--- config.mk ---
export PLATFORM = asap7
export DESIGN_NAME = expr_eval_ctrl_flat
export DESIGN_NICKNAME = d
export VERILOG_FILES = /design/src/rtl/expr_pkg.sv /design/src/rtl/expr_eval_ctrl_if.sv /design/src/rtl/expr_char_class.sv /design/src/rtl/expr_eval_ctrl.sv /design/src/flat_wrapper.sv
export SDC_FILE = /design/constraint.sdc
export NUM_CORES = 1
export LEC_CHECK = 0
export BUFFER_PORTS_ARGS = -buffer_cell BUFx2_ASAP7_75t_R
export CAP_MARGIN = 5
export CORE_MARGIN = 1
export CORE_UTILIZATION = 57
export CORNER = TC
export CTS_BUF_LIST = BUFx8_ASAP7_75t_R
export CTS_CLUSTER_DIAMETER = 25
export DETAILED_ROUTE_END_ITERATION = 6
export GPL_TIMING_DRIVEN = 0
export PLACE_DENSITY = 0.9
export SLEW_MARGIN = 40
export SYNTH_ARGS = -nofsm -noshare
export SYNTH_HDL_FRONTEND = slang
export SYNTH_SLANG_ARGS = --single-unit
--- constraint.sdc ---
# times in ps, capacitances in fF
create_clock -name clk -period 590 [get_ports clk]
set_input_delay 59 -clock clk [delete_from_list [all_inputs] [get_ports clk]]
set_output_delay 59 -clock clk [all_outputs]
set_load 2 [all_outputs]
--- src/rtl/expr_pkg.sv ---
// Shared constants and encodings for the streaming expression evaluator.
// Characters, FSM states and character classes live here.
package expr_pkg;

  localparam logic [7:0] CH_PLUS  = 8'h2B;
  localparam logic [7:0] CH_TIMES = 8'h2A;
  localparam logic [7:0] CH_EQ    = 8'h3D;
  localparam logic [7:0] CH_ZERO  = 8'h30;
  localparam logic [7:0] CH_NINE  = 8'h39;

  localparam logic [1:0] S_EXP_D = 2'd0;
  localparam logic [1:0] S_EXP_O = 2'd1;
  localparam logic [1:0] S_ERR   = 2'd2;
  localparam logic [1:0] S_DONE  = 2'd3;

  typedef enum logic [2:0] {
    C_DIGIT,
    C_PLUS,
    C_TIMES,
    C_EQ,
    C_OTHER
  } cls_e;

endpackage

--- src/rtl/expr_eval_ctrl_if.sv ---
// Character-in / result-out handshake bundle of the expression evaluator.
// The evaluator is the slave; the character source and consumer form the master.
interface expr_eval_ctrl_if #(
  parameter int W = 16
);

  logic         in_valid;
  logic [7:0]   in_char;
  logic         in_ready;
  logic         res_valid;
  logic         res_ready;
  logic [W-1:0] res;
  logic         err;
  logic         busy;

  modport master (
    output in_valid,
    output in_char,
    output res_ready,
    input  in_ready,
    input  res_valid,
    input  res,
    input  err,
    input  busy
  );

  modport slave (
    input  in_valid,
    input  in_char,
    input  res_ready,
    output in_ready,
    output res_valid,
    output res,
    output err,
    output busy
  );

endinterface

--- src/rtl/expr_char_class.sv ---
// Combinational ASCII classifier: maps a character to its class
// and, for digits, to the numeric value 0..9.
module expr_char_class
  import expr_pkg::*;
(
  input  logic [7:0] ch_i,
  output cls_e       cls_o,
  output logic [3:0] dig_o
);

  logic [7:0] off;

  assign off = ch_i - CH_ZERO;

  always_comb begin
    cls_o = C_OTHER;
    dig_o = 4'd0;
    unique case (1'b1)
      (ch_i >= CH_ZERO && ch_i <= CH_NINE): begin
        cls_o = C_DIGIT;
        dig_o = off[3:0];
      end
      (ch_i == CH_PLUS):  cls_o = C_PLUS;
      (ch_i == CH_TIMES): cls_o = C_TIMES;
      (ch_i == CH_EQ):    cls_o = C_EQ;
      default:            cls_o = C_OTHER;
    endcase
  end

endmodule

--- src/rtl/expr_eval_ctrl.sv ---
// Streaming evaluator for single-digit '+'/'*' expressions terminated by '='.
// S holds the sum of finished terms, P the product of the open term.
module expr_eval_ctrl
  import expr_pkg::*;
#(
  parameter int W = 16
) (
  input logic              clk,
  input logic              clr,
  expr_eval_ctrl_if.slave  bus
);

  logic [1:0]   state_q, state_d;
  logic [W-1:0] s_q, s_d;
  logic [W-1:0] p_q, p_d;
  logic [W-1:0] res_q, res_d;
  logic         vld_q, vld_d;
  logic         err_q, err_d;
  logic         busy_q, busy_d;

  cls_e         cls;
  logic [3:0]   dig;
  logic         acc;
  logic         hs;
  logic [W-1:0] sum;
  logic [W-1:0] prod;

  expr_char_class u_cls (
    .ch_i  (bus.in_char),
    .cls_o (cls),
    .dig_o (dig)
  );

  assign bus.in_ready  = (state_q != S_DONE);
  assign bus.res_valid = vld_q;
  assign bus.res       = res_q;
  assign bus.err       = err_q;
  assign bus.busy      = busy_q;

  assign acc  = bus.in_valid && bus.in_ready;
  assign hs   = vld_q && bus.res_ready;
  assign sum  = s_q + p_q;
  assign prod = p_q * W'(dig);

  always_comb begin
    state_d = state_q;
    s_d     = s_q;
    p_d     = p_q;
    res_d   = res_q;
    vld_d   = vld_q;
    err_d   = err_q;
    busy_d  = busy_q;
    if (acc) begin
      busy_d = 1'b1;
      unique case (state_q)
        S_EXP_D: begin
          if (cls == C_DIGIT) begin
            p_d     = prod;
            state_d = S_EXP_O;
          end else if (cls == C_EQ) begin
            res_d   = '0;
            err_d   = 1'b1;
            vld_d   = 1'b1;
            state_d = S_DONE;
          end else begin
            state_d = S_ERR;
          end
        end
        S_EXP_O: begin
          unique case (cls)
            C_PLUS: begin
              s_d     = sum;
              p_d     = W'(1);
              state_d = S_EXP_D;
            end
            C_TIMES: state_d = S_EXP_D;
            C_EQ: begin
              res_d   = sum;
              err_d   = 1'b0;
              vld_d   = 1'b1;
              state_d = S_DONE;
            end
            default: state_d = S_ERR;
          endcase
        end
        S_ERR: begin
          if (cls == C_EQ) begin
            res_d   = '0;
            err_d   = 1'b1;
            vld_d   = 1'b1;
            state_d = S_DONE;
          end
        end
        default: state_d = state_q;
      endcase
    end else if (state_q == S_DONE && hs) begin
      // result taken: start a fresh expression next cycle
      vld_d   = 1'b0;
      s_d     = '0;
      p_d     = W'(1);
      busy_d  = 1'b0;
      state_d = S_EXP_D;
    end
  end

  always_ff @(posedge clk or posedge clr) begin
    if (clr) begin
      state_q <= S_EXP_D;
      s_q     <= '0;
      p_q     <= W'(1);
      res_q   <= '0;
      vld_q   <= 1'b0;
      err_q   <= 1'b0;
      busy_q  <= 1'b0;
    end else begin
      state_q <= state_d;
      s_q     <= s_d;
      p_q     <= p_d;
      res_q   <= res_d;
      vld_q   <= vld_d;
      err_q   <= err_d;
      busy_q  <= busy_d;
    end
  end

endmodule

--- src/flat_wrapper.sv ---
// flat-port wrapper written by rule: the top's interface ports become plain ports
module expr_eval_ctrl_flat import expr_pkg::*;
#(
  parameter int W = 16
)
  (clk, clr, bus_in_valid, bus_in_char, bus_res_ready, bus_in_ready, bus_res_valid, bus_res, bus_err, bus_busy);
  expr_eval_ctrl_if #(.W(W)) bus_i ();
  input logic clk;
  input logic clr;
  input wire logic [$bits(bus_i.in_valid)-1:0] bus_in_valid;
  input wire logic [$bits(bus_i.in_char)-1:0] bus_in_char;
  input wire logic [$bits(bus_i.res_ready)-1:0] bus_res_ready;
  output wire logic [$bits(bus_i.in_ready)-1:0] bus_in_ready;
  output wire logic [$bits(bus_i.res_valid)-1:0] bus_res_valid;
  output wire logic [$bits(bus_i.res)-1:0] bus_res;
  output wire logic [$bits(bus_i.err)-1:0] bus_err;
  output wire logic [$bits(bus_i.busy)-1:0] bus_busy;
  assign bus_i.in_valid = bus_in_valid;
  assign bus_i.in_char = bus_in_char;
  assign bus_i.res_ready = bus_res_ready;
  assign bus_in_ready = bus_i.in_ready;
  assign bus_res_valid = bus_i.res_valid;
  assign bus_res = bus_i.res;
  assign bus_err = bus_i.err;
  assign bus_busy = bus_i.busy;
  expr_eval_ctrl #(.W(W)) u_core (.clk(clk), .clr(clr), .bus(bus_i));
endmodule
==> impl_summary.txt, run 1 <==
----------------------------------------------------
[Placed design]
  Buffers added on ports ... 29
  Final estimated routing congestion in global placement ... 0.611
  Post-DP HPWL ... 1060 microns
  Cell total after placement ... 683
  Dpl ws ... -45.2 ps
  Cell area reported after detailed placement ... 77.2 sq um

[Critical path]
  Required time reported for the critical path endpoint ... 623 ps
  Critical path launch point ... bus_in_char[2]
  Category of the critical setup timing path ... input port to flop
  Worst reg-to-reg setup slack ... 20 ps
  Crit-path slowest cell ... FAx1_ASAP7_75t_R
  Critical path data arrival time ... 610 ps
  Worst setup path endpoint ... u_core.p_q[15]$_DFFE_PP0P_
  Worst Reg2Reg Path Length in Cells ... 17
  Category of the worst setup path capture point ... flop
  Endpoint of the worst register-to-register path ... u_core.bus.res[14]$_DFFE_PP0P_
  Beginning of the worst register-to-register path ... u_core.p_q[0]$_DFFE_PP1P_
  Slowest cell delay on critical path ... 98 ps
  Max FO, Critical Path ... 10
  Cells along the critical path ... BUFx2 -> OA21x2 -> OR4x1 -> BUFx2 -> OA22x2 -> OR3x1 -> AND2x2 -> FAx1 -> XOR2x2 -> NAND2x1 -> AND3x1 -> AOI21x1 -> MAJx2 -> NOR2x1 -> AO22x1 -> OR3x1
  Worst setup SP type ... input port

[Finish]
  Register cell area after layout ... 20.1 sq um
  Diode insertion count for antenna repair ... 0
  Signed area change from the synthesized netlist to the final layout ... 12.4%
  Final core utilization ... 66.1%
  Layout Cells excl Fill ... 694
  Post-layout instance area ... 78.6 sq um
  Filler cell count in the final layout ... 557
  Multi-input gate area in the final layout ... 44.1 sq um
  Fraction of layout cells with a size suffix above 1 ... 33.6%
  Final Net Count ... 642

[Synthesis]
  Top cells by area, synth ... DFFASRHQNx1_ASAP7_75t_R (29%), XNOR2x2_ASAP7_75t_R (8.3%), OAI22x1_ASAP7_75t_R (5.8%)
  Average footprint of a synthesized cell ... 0.135 sq um
  Sequential share of the synthesized area ... 28.7%
  Post-synth top area share ... 28.7%
  Share of async-settable or async-resettable flops after synthesis ... 100%
  #FFs+latches synth ... 53
  Yosys warnings ... 1
  Most used flip-flop cell after synthesis ... DFFASRHQNx1_ASAP7_75t_R
  Cell count after synthesis ... 520
  Count of distinct cell types in the synthesized netlist ... 40
  Post-synthesis cell area ... 70.0 sq um
  Cell accounting for the most synthesized area ... DFFASRHQNx1_ASAP7_75t_R

[Power and ir drop]
  Overall power ... 0.413 mW
  Power Density ... 5250 nW/um^2
  Fraction of power consumed by sequential logic ... 31.7%
  Switching power ... 0.170 mW
  Power share of the combinational group ... 51.8%
  Internal power ... 0.243 mW
  Proportion of power drawn by the clock network ... 16.5%
  Standby leakage power ... 71.2 nW
  Net switching fraction of the power ... 41.1%
  Maximum VDD drop ... 3520 uV

[Floorplan]
  # rows ... 40
  Area enclosed by the die boundary ... 171 sq um
  Core ar. ... 119 sq um
  Vertical extent of the die ... 13.1 microns
  Initial core utilization ... 58.8%
  Number of placed I/O pins ... 32
  Die outline width ... 13.1 microns

[Clock network]
  Clk slew on worst S/H paths ... 21 ps
  Total CTS buffers ... 5
  Hold buffer count at cts ... 0
  Max H-tree Level ... 2
  Root buffer cell ... BUFx8_ASAP7_75t_R
  Clock latency on the worst-skew pair ... 51 ps
  Bufs on Longest Clock Path ... 2
  TritonCTS clock tree ... built
  CTS sink cnt ... 53

[STA]
  Post-Route Skew ... 3.39 ps
  Worst path setup slack after routing ... 12.9 ps
  Final Hold Viols ... 0
  Unrepaired setup endpoints after global routing ... false
  Minimum period implied by the final worst setup slack ... 577 ps
  Setup Viol. Count Final ... 0
  Final total negative setup slack ... 0 ps
  Max_slew headroom ... 64.4%
  Share of the clock period used by the worst path ... 97.8%
  Maximum operating frequency ... 1730 MHz
  Pins Over Slew Limit ... 0
  Worst-Margin Slew ... 114 ps
  Final hold slack ... 11.3 ps

[Job]
  Max-cap violation count ... 0

[GRT]
  Global-route congestion overflow total ... 0
  Wire length of the first global-routing pass ... 2170 microns
  GRT Util Overall ... 9.81%
  Vias in the first global route ... 4,682
  Largest net degree at the start of global routing ... 23

[Route]
  Antenna violation net count after detailed routing ... 0
  M3 WL post-DR ... 726 microns
  M2 wire length ... 442 microns
  Post-route DRC violation count ... 0
  Vias per Instance ... 7.18
  Via count ... 4,986
  First drt pass iteration count ... 6
  Final wirelength ... 1330 microns
  Wire length per cell ... 1.92 microns
  M4 wire length ... 130 microns
  Iteration-0 DRC Markers ... 129

[Worst hold path]
  Worst hold-check path type ... input port to asynchronous set/reset pin

[Outcome]
  Outcome ... complete, no violations

----------------------------------------------------
==> cell usage in the layout, fill, tap and decap left out, drive strengths merged <==
cell	n
NOR2	23
AO32	3
AOI21	7
OR5	1
AND2	12
AO22	15
AO21	18
XOR2	16
NOR3	2
MAJ	19
NAND2	34
AO31	3
DFFASRHQN	53
BUF	72
FA	17
TIEHI	53
INV	72
NAND3	3
OA21	16
AND4	6
OAI22	28
OA31	1
AND5	1
OA22	5
AO221	6
OR2	15
AOI22	3
XNOR2	37
OR4	8
OAI21	16
AND3	21
OR3	22
AOI211	1
OA211	5
==> power groups by stage <==
stage | sequential [mW] | clock (mW) | combinational [mW]
CTS | 0.131 | 0.0683 | 0.208
finish | 0.131 | 0.0679 | 0.214
floorplan | 0.132 | 0 | 0.185
detailed placement | 0.134 | 0 | 0.207
global route | 0.132 | 0.0713 | 0.222
global placement | 0.133 | 0 | 0.202
==> synthesized netlist by cell type (all sizes together), types with 5 or more instances <==
cell type,count
OA22,5
AO21,18
AO221,6
OR4,8
AOI21,7
OR2,15
OAI21,16
NOR2,23
AND2,12
OR3,22
NAND2,34
INV,69
AND3,21
OAI22,28
OA211,5
AND4,6
XNOR2,37
MAJ,19
FA,17
XOR2,16
DFFASRHQN,53
OA21,16
AO22,15
BUF,33
==> metal layers <==
metal	vias to the layer above	GRT usage (%)	part of all wire, %
M1	1860	-	-
M2	2808	22.0	33
M3	289	22.0	55
M4	29	1.31	9.8
M5	0	2.09	2.3
M6	0	0	0
M7	-	0	0
==> registers in the layout, indices dropped and copies added, names as in the netlist <==
register,count
u_core.bus.busy,1
u_core.bus.err,1
u_core.bus.res,16
u_core.bus.res_valid,1
u_core.p_q,16
u_core.s_q,16
u_core.state_q,2
==> worst min-delay path by stage <==
stage | startpoint | to | slack, ps
final | clr | u_core.bus.err$_DFFE_PP0P_ | 11
after global placement | u_core.s_q[3]$_DFFE_PP0P_ | u_core.s_q[3]$_DFFE_PP0P_ | 56
after detailed placement | u_core.bus.res[12]$_DFFE_PP0P_ | u_core.bus.res[12]$_DFFE_PP0P_ | 57
after CTS | clr | u_core.bus.err$_DFFE_PP0P_ | 12
after floorplan | u_core.s_q[1]$_DFFE_PP0P_ | u_core.s_q[1]$_DFFE_PP0P_ | 55
after global routing | clr | u_core.bus.res[10]$_DFFE_PP0P_ | 12
==> final cells by class <==
class,instances,area share [%]
plain buffers,33,3.51
clock buffers,5,1.11
clock inverters,3,0.278
inverters,69,3.91
multi-input cells,364,56.1
flip-flops and latches,53,25.6
well taps,80,2.97
tie cells,53,2.95
repair buffers,34,3.65
==> kinds of logic after synthesis <==
family | count (synthesis) | share of synthesized area (%)
AOI/OAI and AO/OA | 127 | 22.9
xor gates and xnor gates | 53 | 12.2
buffers and inverters | 102 | 8.23
adders and majority gates | 36 | 8.52
other | 1 | 0.0625
DFF | 53 | 28.7
and+or+nand+nor | 148 | 19.4
==> repair_timing <==
| item | 4_1_cts | 5_1_grt |
|---|---|---|
| setup buffers | 0 | 3 |
| resized for setup | 0 | 3 |
| endpoints found under the setup margin | 0 | 5 |
| endpoints found under the hold margin | 0 | 0 |
==> critical path: cells and delay by family <==
family | cells | cell delay, ps
xor+xnor | 1 | 51
buf+inv | 2 | 67
compound gates | 4 | 101
simple gates | 7 | 198
fa+ha+maj | 2 | 131
(Power assumes the default switching activity.)
==> run 2, diff against run 1 <==
==> constraint.sdc (replaced) <==
# times in ps, capacitances in fF
create_clock -name clk -period 590 [get_ports clk]
set_input_delay 88.5 -clock clk [delete_from_list [all_inputs] [get_ports clk]]
set_output_delay 88.5 -clock clk [all_outputs]
set_load 2 [all_outputs]
==> run 2 against run 1 <==
  * Highest routed layer is now M6
  * Cell area rose by 2.2%
  * Global-route usage decreased by 0.20 points
  * Clock power decreased by 2%
  * Hold slack better by 29 ps
  * Critical path type unchanged
  * Critical endpoint is now u_core.p_q[11]$_DFFE_PP0P_
  * Non-clock buffer count grew 13
==> impl_summary.txt, run 2 (same netlist as run 1, synthesis figures left out) <==
----------------------------------------------------
[Clock network]
  Bufs on Longest Clock Path ... 2 (unchanged)
  Clk slew on worst S/H paths ... 20 ps (about the same)
  TritonCTS clock tree ... built
  Max H-tree Level ... 2 (unchanged)
  Clock latency on the worst-skew pair ... 51 ps (about the same)
  Root buffer cell ... BUFx8_ASAP7_75t_R
  CTS sink cnt ... 53 (unchanged)
  Total CTS buffers ... 5 (unchanged)

[Route]
  Wire length per cell ... 1.90 microns (-1.1%)
  M4 wire length ... 137 microns (+5.4%)
  Final wirelength ... 1340 microns (+0.75%)
  Antenna violation net count after detailed routing ... 0 (unchanged)
  Iteration-0 DRC Markers ... 149 (+16%)
  First drt pass iteration count ... 4 (-2)
  Post-route DRC violation count ... 0 (unchanged)
  M3 WL post-DR ... 736 microns (+1.4%)
  Vias per Instance ... 7.32 (+1.9%)
  Via count ... 5,174 (+3.8%)
  M2 wire length ... 433 microns (-2.0%)

[Floorplan]
  Number of placed I/O pins ... 32 (unchanged)
  Core ar. ... 119 sq um (unchanged)
  Area enclosed by the die boundary ... 171 sq um (unchanged)
  # rows ... 40 (unchanged)
  Vertical extent of the die ... 13.1 microns (unchanged)
  Initial core utilization ... 58.8% (unchanged)
  Die outline width ... 13.1 microns (unchanged)

[Placed design]
  Post-DP HPWL ... 1070 microns (+0.63%)
  Buffers added on ports ... 29 (unchanged)
  Final estimated routing congestion in global placement ... 0.586 (-4.2%)
  Cell area reported after detailed placement ... 77.7 sq um (+0.59%)
  Cell total after placement ... 683 (unchanged)

[Finish]
  Post-layout instance area ... 80.3 sq um (+2.2%)
  Diode insertion count for antenna repair ... 0 (unchanged)
  Leading cell type in the layout, fill and taps excluded ... INVx1_ASAP7_75t_R
  Signed area change from the synthesized netlist to the final layout ... 14.8%
  Most used cells in the layout excluding fill and tap cells ... INVx1_ASAP7_75t_R (67), DFFASRHQNx1_ASAP7_75t_R (53), TIEHIx1_ASAP7_75t_R (53), BUFx2_ASAP7_75t_R (47), XNOR2x2_ASAP7_75t_R (36)
  Layout Cells excl Fill ... 707 (+1.9%)
  Fraction of layout cells with a size suffix above 1 ... 35.1% (+1.5 points)
  Final core utilization ... 67.5% (+1.4 points)
  Final Net Count ... 655 (+2.0%)

[Job]
  Max-cap violation count ... 0 (unchanged)

[Outcome]
  Outcome ... complete, no violations

[Critical path]
  Buffers & Inverters on Critical Path ... 4 (+2)
  Max FO, Critical Path ... 10 (unchanged)
  Cells along the critical path ... BUFx2 -> OA21x2 -> INVx1 -> AND3x1 -> BUFx3 -> AND2x2 -> BUFx2 -> NAND2x1 -> XNOR2x2 -> FAx1 -> XOR2x2 -> NAND2x1 -> OR2x2 -> AO221x1 -> AND3x1 -> XOR2x2 -> OAI22x1
  Worst setup SP type ... input port
  Crit-path slowest cell ... FAx1_ASAP7_75t_R
  Critical path data arrival time ... 612 ps (+2 ps)
  Slowest cell delay on critical path ... 75 ps (-23 ps)
  Kind of cell with the highest combined delay on the critical path ... simple AND/OR/NAND/NOR gates
  Category of the critical setup timing path ... input port to flop
  Required time reported for the critical path endpoint ... 619 ps (-4 ps)
  Category of the worst setup path capture point ... flop

[GRT]
  Largest net degree at the start of global routing ... 22 (-4.3%)
  GRT Util Overall ... 9.60% (-0.20 points)
  Vias in the first global route ... 4,671 (-0.23%)
  Global-route congestion overflow total ... 0 (unchanged)
  Wire length of the first global-routing pass ... 2140 microns (-1.3%)

[STA]
  Max_slew headroom ... 63.5% (-0.94 points)
  Final Hold Viols ... 0 (unchanged)
  Setup Viol. Count Final ... 0 (unchanged)
  Worst-Margin Slew ... 117 ps (+3.01 ps)
  Post-Route Skew ... 4.16 ps (+0.775 ps)
  Minimum period implied by the final worst setup slack ... 583 ps (+6.24 ps)
  Pins Over Slew Limit ... 0 (unchanged)
  Share of the clock period used by the worst path ... 98.9% (+1.1 points)
  Maximum operating frequency ... 1710 MHz (-1.1%)

[Power and ir drop]
  Standby leakage power ... 75.1 nW (+5.5%)
  Power Density ... 5220 nW/um^2 (-0.55%)
  Maximum VDD drop ... 3800 uV (+8.2%)

[Worst hold path]
  Worst hold-check path type ... input port to asynchronous set/reset pin

----------------------------------------------------
## run 2: per-layer routing
layer | track usage [%] | up-vias | share of wire [%]
M1 | - | 1888 | -
M2 | 21.2 | 2914 | 32
M3 | 21.8 | 332 | 55
M4 | 1.45 | 38 | 10
M5 | 1.84 | 2 | 2.2
M6 | 0 | 0 | 0.15
M7 | 0 | - | 0
## run 2: path summary, 6_finish.rpt
kind / startpoint / end / cells after the start / slack, ps
setup / recovery: bus_in_char[2] / u_core.p_q[11]$_DFFE_PP0P_ / 17 / 7
hold / removal: clr / u_core.bus.err$_DFFE_PP0P_ / 2 / 41
setup reg to reg: u_core.p_q[1]$_DFFE_PP0P_ / u_core.bus.res[14]$_DFFE_PP0P_ / 17 / 17
hold reg to reg: u_core.s_q[2]$_DFFE_PP0P_ / u_core.s_q[2]$_DFFE_PP0P_ / 1 / 57
max in group asynchronous: clr / u_core.s_q[15]$_DFFE_PP0P_ / 4 / 464
min in group clk: u_core.s_q[2]$_DFFE_PP0P_ / u_core.s_q[2]$_DFFE_PP0P_ / 1 / 57
## run 2: repair_timing
| action | CTS | global route |
|---|---|---|
| resized for setup | 0 | 5 |
| pin swaps | 1 | 11 |
| setup buffers | 1 | 16 |
| endpoints found under the setup margin | 2 | 8 |
| hold buffers | 0 | 0 |
| endpoints found under the hold margin | 0 | 0 |
## run 2: final cells by class
class / instances / area, sq um
Multi-Input combinational cell: 364 / 44.1
Fill cell: 563 / 38.6
Sequential cell: 53 / 20.1
Timing Repair Buffer: 48 / 4.18
Buffer: 32 / 3.09
Inverter: 69 / 3.09
Tap cell: 80 / 2.33
Tie cell: 53 / 2.32
Clock buffer: 5 / 0.875
Clock inverter: 3 / 0.219
## run 2: report_power, final
group / total, mW / leakage, nW / internal [mW] / switching (mW)
combinational: 0.222 / 64.3 / 0.103 / 0.119
sequential: 0.131 / 9.39 / 0.114 / 0.0169
clock: 0.0665 / 1.42 / 0.0311 / 0.0353
## run 2: per-stage QoR
| step | TNS, ps | power [mW] | hold WS [ps] | setup WS [ps] |
|---|---|---|---|---|
| 3_3_place_gp | -277 | 0.336 | 56.2 | -49.6 |
| 4_1_cts | 0 | 0.408 | 41.9 | 0.183 |
| 5_1_grt | -5.90 | 0.433 | 42.0 | -2.45 |
| 2_1_floorplan | -3.68 | 0.317 | 54.8 | -1.84 |
| 3_5_place_dp | -353 | 0.343 | 56.9 | -61.3 |
| 6_report | 0 | 0.419 | 40.7 | 6.63 |
==> run 3, diff against run 2 <==
CORE_UTILIZATION = 65   (was 57)
PLACE_DENSITY = 0.95   (was 0.9)
clock period = 720 ps   (was 590 ps; I/O delays follow)
==> run 3 against run 2 <==
  * Hold slack gained 16 ps
  * Critical path depth down 1
  * Sequential cell count unchanged
  * Critical endpoint is now u_core.p_q[15]$_DFFE_PP0P_
==> impl_summary.txt, run 3 (same netlist as run 1, synthesis figures left out) <==
----------------------------------------------------
[Critical path]
  Endpoint of the worst register-to-register path ... u_core.s_q[13]$_DFFE_PP0P_
  Worst Reg2Reg Path Length in Cells ... 16 (-1)
  Max FO, Critical Path ... 10 (unchanged)
  Category of the worst setup path capture point ... flop
  Beginning of the worst register-to-register path ... u_core.p_q[0]$_DFFE_PP1P_
  Worst setup SP type ... input port
  Category of the critical setup timing path ... input port to flop
  Critical path data arrival time ... 665 ps (+53 ps)
  Worst reg-to-reg setup slack ... 130 ps (+113 ps)
  Required time reported for the critical path endpoint ... 752 ps (+133 ps)

[Route]
  Iteration-0 DRC Markers ... 146 (-2.0%)
  Wire length per cell ... 1.96 microns (+3.5%)
  Final wirelength ... 1350 microns (+0.60%)
  Post-route DRC violation count ... 0 (unchanged)
  Vias per Instance ... 7.37 (+0.66%)
  First drt pass iteration count ... 3 (-1)
  Antenna violation net count after detailed routing ... 0 (unchanged)
  Via count ... 5,061 (-2.2%)

[Floorplan]
  Number of placed I/O pins ... 32 (unchanged)
  Vertical extent of the die ... 12.4 microns (-5.4%)
  Core ar. ... 106 sq um (-11%)
  Die outline width ... 12.4 microns (-5.4%)
  Area enclosed by the die boundary ... 153 sq um (-10%)
  Initial core utilization ... 66.1% (+7.3 points)
  # rows ... 38 (-5.0%)

[STA]
  Unrepaired setup endpoints after global routing ... false
  Minimum period implied by the final worst setup slack ... 633 ps
  Pins Over Slew Limit ... 0 (unchanged)
  Post-Route Skew ... 3.99 ps (-0.176 ps)
  Max_slew headroom ... 65.7% (+2.2 points)
  Share of the clock period used by the worst path ... 87.9%
  Worst path setup slack after routing ... 86.9 ps (+80.2 ps)
  Setup Viol. Count Final ... 0 (unchanged)
  Maximum operating frequency ... 1580 MHz
  Worst-Margin Slew ... 110 ps (-7.17 ps)
  Final Hold Viols ... 0 (unchanged)
  Final total negative setup slack ... 0 ps (unchanged)

[Finish]
  Final core utilization ... 73.9% (+6.4 points)
  Leading cell type in the layout, fill and taps excluded ... INVx1_ASAP7_75t_R
  Most used cells in the layout excluding fill and tap cells ... INVx1_ASAP7_75t_R (67), BUFx2_ASAP7_75t_R (53), DFFASRHQNx1_ASAP7_75t_R (53), TIEHIx1_ASAP7_75t_R (53), XNOR2x2_ASAP7_75t_R (36)
  Post-layout instance area ... 78.2 sq um (-2.6%)
  Fraction of layout cells with a size suffix above 1 ... 33.2% (-1.9 points)
  Signed area change from the synthesized netlist to the final layout ... 11.8%
  Final Net Count ... 639 (-2.4%)
  Diode insertion count for antenna repair ... 0 (unchanged)

[GRT]
  Largest net degree at the start of global routing ... 22 (unchanged)
  Wire length of the first global-routing pass ... 2190 microns (+2.2%)
  Global-route congestion overflow total ... 0 (unchanged)
  Vias in the first global route ... 4,687 (+0.34%)
  GRT Util Overall ... 10.9% (+1.3 points)

[Outcome]
  Outcome ... complete, no violations

[Placed design]
  Cell area reported after detailed placement ... 77.1 sq um (-0.69%)
  Final estimated routing congestion in global placement ... 0.566 (-3.3%)
  Dpl ws ... 43.9 ps (+105 ps)
  Buffers added on ports ... 29 (unchanged)
  Post-DP HPWL ... 1090 microns (+2.0%)

[Clock network]
  Root buffer cell ... BUFx8_ASAP7_75t_R
  Clk slew on worst S/H paths ... 23 ps (+2 ps)
  Clock latency on the worst-skew pair ... 51 ps (about the same)
  Number of buffers inserted to repair setup after CTS ... 0 (-1)
  TritonCTS clock tree ... built
  Hold buffer count at cts ... 0 (unchanged)
  CTS sink cnt ... 53 (unchanged)
  Bufs on Longest Clock Path ... 2 (unchanged)
  Max H-tree Level ... 2 (unchanged)
  Total CTS buffers ... 5 (unchanged)
  Post-CTS Resized ... 0 (unchanged)

[Power and ir drop]
  Maximum VDD drop ... 2590 uV (-32%)
  Standby leakage power ... 70.5 nW (-6.2%)
  Power Density ... 4290 nW/um^2 (-18%)
  Overall power ... 0.335 mW (-20%)

[Worst hold path]
  Hold Startpoint ... u_core.bus.busy$_DFFE_PP0P_
  Worst hold endpoint ... u_core.bus.busy$_DFFE_PP0P_
  Number of cells on the worst hold path ... 1
  Worst hold-check path type ... flop to flop

[Job]
  Max-cap violation count ... 0 (unchanged)

----------------------------------------------------
[run 3: cell types whose count changed in the layout (fill, tap and decap cells not counted), sizes merged]
cell | previous run | this run
BUF | 85 | 69
[run 3: worst max-delay path by stage]
stage | from | endpoint
CTS | bus_in_char[1] | u_core.p_q[15]$_DFFE_PP0P_
finish | bus_in_char[1] | u_core.p_q[15]$_DFFE_PP0P_
floorplan | bus_in_char[1] | u_core.p_q[12]$_DFFE_PP0P_
global placement | bus_in_char[6] | u_core.p_q[12]$_DFFE_PP0P_
global route | bus_in_char[1] | u_core.p_q[15]$_DFFE_PP0P_
detailed placement | bus_in_char[6] | u_core.p_q[14]$_DFFE_PP0P_
[run 3: final cells by class]
cell class | count | area (sq um)
Tie cell | 53 | 2.32
Tap cell | 76 | 2.22
Buffer | 33 | 2.71
Fill cell | 464 | 27.6
Clock buffer | 5 | 0.875
Multi-Input combinational cell | 364 | 44.1
Timing Repair Buffer | 31 | 2.64
Inverter | 69 | 3.08
Clock inverter | 3 | 0.219
Sequential cell | 53 | 20.1
[run 3: stage by stage]
| step | cells | hold slack [ps] |
|---|---|---|
| final | 687 | 56.3 |
| after detailed placement | 679 | 57.5 |
| after floorplan | 572 | 54.8 |
| after global routing | 687 | 58.0 |
| after CTS | 687 | 57.0 |
| after global placement | 677 | 56.3 |
[run 3: worst max-delay path, stage by stage]
cell and delay, ps:
BUFx3_ASAP7_75t_R 22, OA21x2_ASAP7_75t_R 31, OR4x1_ASAP7_75t_R 50, BUFx2_ASAP7_75t_R 44, OA22x2_ASAP7_75t_R 37, OR3x1_ASAP7_75t_R 38, AND2x2_ASAP7_75t_R 28, FAx1_ASAP7_75t_R 99
XOR2x2_ASAP7_75t_R 50, NAND2x1_ASAP7_75t_R 24, AND3x1_ASAP7_75t_R 31, AOI21x1_ASAP7_75t_R 12, MAJx2_ASAP7_75t_R 33, NOR2x1_ASAP7_75t_R 11, AO22x1_ASAP7_75t_R 22, OR3x1_ASAP7_75t_R 17
[run 3: power by group]
group          leakage [nW]  switching (mW)  internal, mW  total [mW]
clock network          1.42          0.0295        0.0255      0.0550
logic                  59.7          0.0949        0.0775       0.172
registers              9.39          0.0144        0.0933       0.108
total                  70.5           0.139         0.196       0.335
[run 3: metal layers]
| layer | global-route usage [%] | wire length [microns] | vias to the layer above |
|---|---|---|---|
| M7 | 0 | 0 | - |
| M6 | 0 | 0 | 0 |
| M5 | 1.74 | 23 | 0 |
| M4 | 1.39 | 153 | 25 |
| M3 | 24.6 | 735 | 332 |
| M2 | 24.7 | 435 | 2849 |
| M1 | - | - | 1855 |
